[src/rtl/ascon_pkg.sv]
// Shared ASCON types, FSM encoding and round constants for the sequential
// permutation-based stages (init, AD, plaintext, finalization).
package ascon_pkg;

    typedef struct packed {
        logic [63:0] x0;
        logic [63:0] x1;
        logic [63:0] x2;
        logic [63:0] x3;
        logic [63:0] x4;
    } ascon_state_t;

    typedef enum logic [2:0] {
        S_IDLE,
        S_WAIT_PT,
        S_EMIT,
        S_PERM,
        S_PAD,
        S_DONE
    } fsm_state_t;

    localparam logic [7:0] PAD_BYTE  = 8'h80;
    localparam logic [3:0] P6_FIRST  = 4'd6;

    // Constants for all 12 rounds of p12; p6 uses entries 6..11.
    function automatic logic [7:0] round_const(input logic [3:0] idx);
        case (idx)
            4'd0:    return 8'hf0;
            4'd1:    return 8'he1;
            4'd2:    return 8'hd2;
            4'd3:    return 8'hc3;
            4'd4:    return 8'hb4;
            4'd5:    return 8'ha5;
            4'd6:    return 8'h96;
            4'd7:    return 8'h87;
            4'd8:    return 8'h78;
            4'd9:    return 8'h69;
            4'd10:   return 8'h5a;
            4'd11:   return 8'h4b;
            default: return 8'h00;
        endcase
    endfunction

    function automatic logic [63:0] rotr64(input logic [63:0] v, input int unsigned n);
        return (v >> n) | (v << (64 - n));
    endfunction

endpackage

[src/rtl/ascon_round.sv]
// One combinational ASCON round: constant addition, bitsliced 5-bit S-box,
// and the per-word linear diffusion layer.
module ascon_round
    import ascon_pkg::*;
(
    input  ascon_state_t state_in,
    input  logic [7:0]   rc,
    output ascon_state_t state_out
);

    logic [63:0] a0, a1, a2, a3, a4;
    logic [63:0] b0, b1, b2, b3, b4;
    logic [63:0] c0, c1, c2, c3, c4;

    always_comb begin
        a0 = state_in.x0 ^ state_in.x4;
        a1 = state_in.x1;
        a2 = state_in.x2 ^ {56'd0, rc} ^ state_in.x1;
        a3 = state_in.x3;
        a4 = state_in.x4 ^ state_in.x3;

        b0 = a0 ^ (~a1 & a2);
        b1 = a1 ^ (~a2 & a3);
        b2 = a2 ^ (~a3 & a4);
        b3 = a3 ^ (~a4 & a0);
        b4 = a4 ^ (~a0 & a1);

        // x1 picks up x0 before x0 absorbs x4
        c1 = b1 ^ b0;
        c0 = b0 ^ b4;
        c3 = b3 ^ b2;
        c2 = ~b2;
        c4 = b4;

        state_out.x0 = c0 ^ rotr64(c0, 19) ^ rotr64(c0, 28);
        state_out.x1 = c1 ^ rotr64(c1, 61) ^ rotr64(c1, 39);
        state_out.x2 = c2 ^ rotr64(c2, 1)  ^ rotr64(c2, 6);
        state_out.x3 = c3 ^ rotr64(c3, 10) ^ rotr64(c3, 17);
        state_out.x4 = c4 ^ rotr64(c4, 7)  ^ rotr64(c4, 41);
    end

endmodule

[src/rtl/ascon_pt_encrypt.sv]
// ASCON-128 plaintext phase: absorbs 64-bit blocks into x0, emits ciphertext,
// and iterates p6 one round per cycle between blocks.
//
// state     | meaning
// IDLE      | waiting for the post-AD state
// WAIT_PT   | ready for the next plaintext block
// EMIT      | presenting a ciphertext block until accepted
// PERM      | running p6, one round per cycle
// PAD       | lone padding block after a full final block
// DONE      | presenting the final state to finalization
module ascon_pt_encrypt
    import ascon_pkg::*;
#(
    parameter int RATE_BYTES  = 8,
    parameter int PERM_ROUNDS = 6
) (
    input  logic        clk,
    input  logic        rst,
    input  logic        start_valid,
    output logic        start_ready,
    input  logic        start_empty,
    input  logic [63:0] x0,
    input  logic [63:0] x1,
    input  logic [63:0] x2,
    input  logic [63:0] x3,
    input  logic [63:0] x4,
    input  logic        pt_valid,
    output logic        pt_ready,
    input  logic [63:0] pt,
    input  logic        pt_last,
    input  logic [3:0]  pt_bytes,
    output logic        ct_valid,
    input  logic        ct_ready,
    output logic [63:0] ct,
    output logic [3:0]  ct_bytes,
    output logic        ct_last,
    output logic        out_valid,
    input  logic        out_ready,
    output logic [63:0] y0,
    output logic [63:0] y1,
    output logic [63:0] y2,
    output logic [63:0] y3,
    output logic [63:0] y4
);

    localparam logic [3:0]  FULL_BYTES = 4'(RATE_BYTES);
    localparam logic [2:0]  LAST_ROUND = 3'(PERM_ROUNDS - 1);
    localparam logic [63:0] PAD_WORD   = {PAD_BYTE, 56'd0};

    fsm_state_t   fsm, fsm_next;
    ascon_state_t st, st_next, round_out;
    logic [2:0]   round_cnt, round_next;
    logic         full_last, full_next;
    logic [63:0]  ct_q, ct_next;
    logic [3:0]   ct_bytes_q, ct_bytes_next;
    logic         ct_last_q, ct_last_next;

    logic [3:0]   n_eff, n_inv, pad_idx;
    logic [63:0]  pt_mask, pad_word, x0_absorb;

    ascon_round u_round (
        .state_in  (st),
        .rc        (round_const(P6_FIRST + {1'b0, round_cnt})),
        .state_out (round_out)
    );

    // Illegal byte counts on a final block fall back to a full block.
    always_comb begin
        n_eff = FULL_BYTES;
        if (pt_last && pt_bytes != 4'd0 && pt_bytes < FULL_BYTES)
            n_eff = pt_bytes;
        n_inv     = FULL_BYTES - n_eff;
        pad_idx   = 4'd7 - n_eff;
        pt_mask   = {64{1'b1}} << {n_inv[2:0], 3'b000};
        pad_word  = (n_eff == FULL_BYTES) ? 64'd0 : ({56'd0, PAD_BYTE} << {pad_idx[2:0], 3'b000});
        x0_absorb = st.x0 ^ (pt & pt_mask) ^ pad_word;
    end

    always_ff @(posedge clk or posedge rst) begin
        if (rst) begin
            fsm        <= S_IDLE;
            st         <= '0;
            round_cnt  <= '0;
            full_last  <= 1'b0;
            ct_q       <= '0;
            ct_bytes_q <= '0;
            ct_last_q  <= 1'b0;
        end else begin
            fsm        <= fsm_next;
            st         <= st_next;
            round_cnt  <= round_next;
            full_last  <= full_next;
            ct_q       <= ct_next;
            ct_bytes_q <= ct_bytes_next;
            ct_last_q  <= ct_last_next;
        end
    end

    always_comb begin
        fsm_next      = fsm;
        st_next       = st;
        round_next    = round_cnt;
        full_next     = full_last;
        ct_next       = ct_q;
        ct_bytes_next = ct_bytes_q;
        ct_last_next  = ct_last_q;

        case (fsm)
            S_IDLE: begin
                if (start_valid) begin
                    st_next.x0 = x0;
                    st_next.x1 = x1;
                    st_next.x2 = x2;
                    st_next.x3 = x3;
                    st_next.x4 = x4;
                    if (start_empty) begin
                        st_next.x0 = x0 ^ PAD_WORD;
                        fsm_next   = S_DONE;
                    end else begin
                        fsm_next   = S_WAIT_PT;
                    end
                end
            end
            S_WAIT_PT: begin
                if (pt_valid) begin
                    st_next.x0    = x0_absorb;
                    ct_next       = x0_absorb & pt_mask;
                    ct_bytes_next = n_eff;
                    ct_last_next  = pt_last;
                    full_next     = pt_last && (n_eff == FULL_BYTES);
                    round_next    = '0;
                    fsm_next      = S_EMIT;
                end
            end
            S_EMIT: begin
                if (ct_ready)
                    fsm_next = (ct_last_q && !full_last) ? S_DONE : S_PERM;
            end
            S_PERM: begin
                st_next = round_out;
                if (round_cnt == LAST_ROUND) begin
                    round_next = '0;
                    fsm_next   = full_last ? S_PAD : S_WAIT_PT;
                end else begin
                    round_next = round_cnt + 3'd1;
                end
            end
            S_PAD: begin
                st_next.x0 = st.x0 ^ PAD_WORD;
                full_next  = 1'b0;
                fsm_next   = S_DONE;
            end
            S_DONE: begin
                if (out_ready)
                    fsm_next = S_IDLE;
            end
            default: fsm_next = S_IDLE;
        endcase
    end

    assign start_ready = (fsm == S_IDLE);
    assign pt_ready    = (fsm == S_WAIT_PT);
    assign ct_valid    = (fsm == S_EMIT);
    assign out_valid   = (fsm == S_DONE);
    assign ct          = ct_q;
    assign ct_bytes    = ct_bytes_q;
    assign ct_last     = ct_last_q;
    assign y0          = st.x0;
    assign y1          = st.x1;
    assign y2          = st.x2;
    assign y3          = st.x3;
    assign y4          = st.x4;

endmodule

[config.mk]
export PLATFORM = ihp-sg13g2
export DESIGN_NAME = ascon_pt_encrypt
export DESIGN_NICKNAME = d
export VERILOG_FILES = /design/src/rtl/ascon_pkg.sv /design/src/rtl/ascon_round.sv /design/src/rtl/ascon_pt_encrypt.sv
export SDC_FILE = /design/constraint.sdc
export NUM_CORES = 2
export LEC_CHECK = 0
export BUFFER_PORTS_ARGS = -buffer_cell sg13g2_buf_2
export CORE_MARGIN = 17
export CORE_UTILIZATION = 60
export DETAILED_ROUTE_END_ITERATION = 7
export GPL_ROUTABILITY_DRIVEN = 0
export MAX_ROUTING_LAYER = Metal4
export PLACE_DENSITY = 0.86
export SYNTH_ARGS = -nofsm -noshare
export SYNTH_HDL_FRONTEND = slang
export SYNTH_SLANG_ARGS = --single-unit
export TNS_END_PERCENT = 30
[constraint.sdc]
create_clock -name clk -period 21.9 [get_ports clk]
set_input_delay 2.19 -clock clk [delete_from_list [all_inputs] [get_ports clk]]
set_output_delay 2.19 -clock clk [all_outputs]
set_load 0.02 [all_outputs]
; Word-level counts from Yosys, hierarchy flattened
; Memories as Yosys holds them, arrays and structs flattened.
; Index checks and enable logic that the tools add are counted.
[totals]
inputBits = 396
memories = 1
mem_bits_ro = 128
output_inout_bits = 393
ff_bits = 396
wordCells = 122
[classes]
order_cmp = 1
eq_ne = 12
shifts = 2
reduce_logical = 19
muxes = 21
bitwise = 50
n_addsub = 4
[memory_table]
columns = name, depth, word_bits, rd, rd_clocked_by_memory_dff, write_ports, line
row1 = (no name shown), 16, 8, 1, 0, 0, ascon_pkg.sv:27  ; case (idx)
[op_table]
columns = op, n
row1 = $xor A64 B64 Y64, 23
row2 = $pmux W256 S2, 1
row3 = $and A64 B64 Y64, 7
row4 = $not A64 Y64, 6
row5 = $mux W320, 1
row6 = $pmux W64 S4, 1
row7 = $mux W64, 3
row8 = $or A23 B64 Y64, 1
row9 = $or A25 B64 Y64, 1
row10 = $or A3 B64 Y64, 1
row11 = $or A36 B64 Y64, 1
row12 = $or A45 B64 Y64, 1
row13 = $or A47 B64 Y64, 1
row14 = $or A54 B64 Y64, 1
row15 = $or A57 B64 Y64, 1
row16 = $or A58 B64 Y64, 1
row17 = $or A63 B64 Y64, 1
row18 = $shl A64 B6 Y64 const A, 1
row19 = $shl A8 B6 Y64 const A, 1
row20 = $xor A64 B8 Y64, 1
row21 = $mux W3, 10
row22 = $pmux W3 S6, 1
row23 = $eq A3 B3 Y1 const B, 3
row24 = $reduce_and A2 Y1, 4
row25 = 24 further kinds, 36

; Depth between registers and ports, before layout
; An unclocked memory read counts as a cell.
[depth]
depth_word = 12
ltp_mapped = 12
mapped_depth_nobuf = 8

; Cells and area by module
; A second synthesis with hierarchy kept.
[hier_totals]
hier_cells = 4527
area_unflattened_um2 = 63613.6
[modules_own_cells]
columns = module, seq_area_each_um2, cells_each, instances, area_per_inst_um2
row1 = ascon_pt_encrypt, 19399.6, 2414, 1, 38881.6
row2 = ascon_round, 0.0, 2113, 1, 24732.0

; Worst setup path before layout
; No wires, ideal clock.
[synth_path]
path_type = input-to-reg
from = input port pt_bytes[0]
to = register st, in the netlist y0[3]
path_stages = 10
t_required_ns = 21.771
arrival_time_ns = 3.191
path_slack_ns = 18.580
n_path_buf = 3
setup_time_ns = 0.129
cell_sequence = buf_2 or2_1 o21ai_1 buf_2 buf_2 nand2_1 xnor2_1 a221oi_1 a21o_1 a21oi_1
[synth_via]
elab_chain_cells = 11
word_cells_on_any_way = 16
cone_classes = add/sub: 2 / order compare: 1 / eq/ne: 1 / shift: 2 / mux: 4 / bitwise: 3 / reduce/logical: 3
[synth_rtl]
columns = element, line
row1 = start: declaration, ascon_pt_encrypt.sv:31  ; input logic [3:0] pt_bytes,
row2 = "parallel branches: the longest is 3 deep, another holds $lt A4 B4 Y1", --
row3 = $mux W4 (*), ascon_pt_encrypt.sv:70  ; if (pt_last && pt_bytes != 4'd0 && pt_bytes < FULL_BYTES)
row4 = $sub A1 B3 Y3, ascon_pt_encrypt.sv:72  ; n_inv = FULL_BYTES - n_eff;
row5 = $shl A64 B6 Y64, ascon_pt_encrypt.sv:74  ; pt_mask = {64{1'b1}} << {n_inv[2:0], 3'b000};
row6 = $and A64 B64 Y64, ascon_pt_encrypt.sv:76  ; x0_absorb = st.x0 ^ (pt & pt_mask) ^ pad_word;
row7 = $xor A64 B64 Y64, ascon_pt_encrypt.sv:76
row8 = $xor A64 B64 Y64 (*), ascon_pt_encrypt.sv:76
row9 = $mux W64 (*), ascon_pt_encrypt.sv:125  ; if (pt_valid) begin
row10 = $pmux W64 S4 (*), ascon_pt_encrypt.sv:108  ; case (fsm)
row11 = end signal: assignment, ascon_pt_encrypt.sv:90  ; st <= st_next;
row12 = end: declaration, ascon_pt_encrypt.sv:51  ; ascon_state_t st, st_next, round_out;
; Mark *: on every way between the ends. The select of a mux whose other input is x is not followed.
; A chain may end at the register's enable or synchronous reset.

; Final worst setup path
[layout_path]
from = input port start_valid
to = register st, in the netlist y4[25]
[layout_via]
elab_chain_cells = 2
[layout_rtl]
columns = element, line
row1 = start: declaration, ascon_pt_encrypt.sv:19  ; input logic start_valid,
row2 = $ne A2 B2 Y1 (no line), --
row3 = $reduce_and A2 Y1 (no line), --
; Every way passes these cells.

==> metrics.yaml <==
setup_path:
  worst-path-buf-inv: 8
  reg2reg_from: "fsm[2]"
  regToRegSetupSlack_ns: 18.58
  cp-end-kind: "flip-flop"
  critPathSlowestCell: "buf_1"
  critPathRequiredTime_ns: 22.06
  cp_top_family: "buffers and inverters"
  worstSetupPathType: "input pin to flip-flop"
  r2r-end: "y2[35]"
  crit_fanout: 8
  cp.arrival_ns: 4.68
  critPathLaunchType: "input pin"
  crit_chain: "buf_2 > nand2_1 > nor2_1 > buf_1 > buf_1 > buf_1 > buf_1 > buf_1 > buf_1 > buf_1 > mux2_1 > nand2_1 > o21ai_1"
  slowest_delay_ns: 0.34
  worst-r2r-cell-count: 16
  cp_common_cell: "buf_1"
clock_network:
  cts.reportedPaths.clkPinSlew_ns: 0.03
  cts_setup_buffers: 0
  clock_latency_ns: 0.31
  root_buffer: "buf_16"
  clkSinkCount: 396
  cts_tree: "done"
  htree_num_levels: 3
  cts_resized: 0
  cts_buffers: 59
  ctsHoldBuffers: 0
  cts_buffer_depth: 3
floorplanning:
  initial_utilization: 0.608
  fp.dieH_um: 355
  tap-cell-count: 0
  die-area_um2: 126000
  fp.dieW_um: 355
  ioPinCount: 789
  core_area_um2: 102000
  row_count: 84
worst_hold_path:
  min_to: "ct[45]"
  min_path_cells: 2
  hold_class: "flip-flop to flip-flop"
  hold_start: "ct[45]"
yosys:
  synth_most_common_cell: "xnor2_1"
  synthFlopType: "dfrbpq_1"
  synth-seq-cells: 396
  syn_inst: 4270
  ys_seq_area_frac: 0.314
  yosys_warnings: 1
  synth_mux_area_frac: 0.0470
  synth-simple-area-share: 0.129
  avgSynthCellArea_um2: 14.5
  synthTopCellsByArea: "dfrbpq_1 31%, xnor2_1 22%, xor2_1 7.9%"
  netlist_area_um2: 61900
  synth_xor_area_frac: 0.298
  yosys-top-cells-count: "934 x xnor2_1, 490 x o21ai_1, 434 x nand2_1"
  synth_comb_area_leader: "XOR/XNOR gates"
  synthDominantCellAreaShare: 0.314
  syn_nets: 4666
  yosysTopAreaCell: "dfrbpq_1"
  synth_compound_area_frac: 0.144
  ys_types: 31
final_layout:
  nets: 5346
  fin_cells: 4955
  diodes: 0
  fillers: 4716
  area_delta_synth_final_pct: 13.9
  layout-drive-gt1-share: 0.173
sta:
  tightestPinTransition_ns: 0.636
  hold_violations: 0
  drv_slew: 0
  drv_fanout: 0
  tns_ns: 0
  fmax_mhz: 221
  rsz0062_at_grt: "false"
  finalCritPeriodShare: 0.206
  finalClockSkew_ns: 0.0129
  setup_viol: 0
  slew-limit-headroom: 0.746
  fin_crit_ns: 4.52
global_routing:
  antenna_found_initial: 0
  first_global_vias: 32100
  grt_overflow: 0
  grt_max_degree: 9
  grt_usage: 0.299
  grt_pass1_wl_mm: 296
place:
  hpwl_mm: 188
  io_buffers: 788
  dp.cells: 4889
routing:
  vias_per_cell: 7.14
  vias: 35400
  postRouteAntennaNets: 0
  drt-initial-drc-count: 4269
  dr.pass1.iters: 6
  route.detailed.drc: 0
  wl_per_cell_um: 44.6
  finalWirelength_mm: 221
status:
  status: "completed"
job:
  cap_violations: 0
[layer usage]
| metal | vias up | global-route usage | wire (µm) |
|---|---|---|---|
| Metal5 | - | - | 0 |
| Metal4 | 0 | 0.0258 | 24700 |
| Metal3 | 3099 | 0.400 | 114000 |
| Metal2 | 16700 | 0.446 | 82300 |
| Metal1 | 15500 | - | - |
[sequential cells by signal (all words and copies together) (netlist names)]
name       count
y4            64
y3            64
y2            64
fsm            3
ct            64
ct_last        1
y1            64
y0            64
round_cnt      3
ct_bytes       4
full_last      1
[kinds of logic (layout without fill, tap and decap cells)]
| group | Yosys count | count (layout) |
|---|---|---|
| buffers and inverters | 555 | 1240 |
| xor gates and xnor gates | 1269 | 1269 |
| and+or+nand+nor | 980 | 980 |
| DFF | 396 | 396 |
| AOI/OAI and AO/OA | 910 | 910 |
| muxes | 160 | 160 |
[cell type report]
class                           instances  area [µm²]  area share
Clock buffer                           65        2950      0.0419
Sequential cell                       396       19400       0.275
Inverter                               47         256     0.00363
Multi-Input combinational cell       3319       38200       0.542
Timing Repair Buffer                 1127        9610       0.136
Clock inverter                          1        10.9    0.000155
[cells in the final DEF, fill, tap and decap left out, types with 5 or more instances in the layout]
master	instances
mux2_1	158
nand2_1	434
a22oi_1	122
dfrbpq_1	396
nor2b_1	123
nand2b_1	47
and2_1	66
xnor2_1	934
xor2_1	335
a221oi_1	25
a21oi_1	188
nor3_1	119
or2_1	31
inv_1	47
buf_1	339
buf_2	788
o21ai_1	490
nor2_1	131
and3_1	6
nand3b_1	5
nand3_1	8
buf_16	65
a21o_1	85
[stage by stage]
| step | utilization | setup WS (ns) | instance area [µm²] | hold WS [ns] |
|---|---|---|---|---|
| final | 0.692 | 17.38 | 70400 | 0.288 |
| after global routing | 0.692 | 17.35 | 70400 | 0.296 |
| after CTS | 0.692 | 17.59 | 70400 | 0.284 |
| after detailed placement | 0.663 | 17.25 | 67500 | 0.276 |
| after global placement | 0.663 | 17.37 | 67500 | 0.271 |
| after floorplan | - | 12.84 | 61900 | 0.313 |
[worst reg2reg max path: stages (launching register included)]
cell      delay, ns
dfrbpq_1       0.25
buf_1          0.20
buf_1          0.20
nor2b_1        0.10
nand2_1        0.13
buf_1          0.21
buf_1          0.33
buf_1          0.23
buf_1          0.20
buf_1          0.19
buf_1          0.19
buf_1          0.18
buf_1          0.20
buf_1          0.18
buf_1          0.19
a21oi_1        0.11
o21ai_1        0.10
[how the worst max path moves through the flow]
| stage | depth (start not counted) | slack, ns | start | end |
|---|---|---|---|---|
| floorplan | 1 | 12.84 | rst | ct[0] |
| global placement | 13 | 17.37 | start_valid | y4[25] |
| detailed placement | 13 | 17.25 | start_valid | y4[25] |
| CTS | 13 | 17.59 | start_valid | y4[25] |
| global route | 13 | 17.35 | start_valid | y4[25] |
| finish | 13 | 17.38 | start_valid | y4[25] |
Power is not shown: default switching activity piles up to over one toggle a cycle in this logic, so the estimate is an artifact.
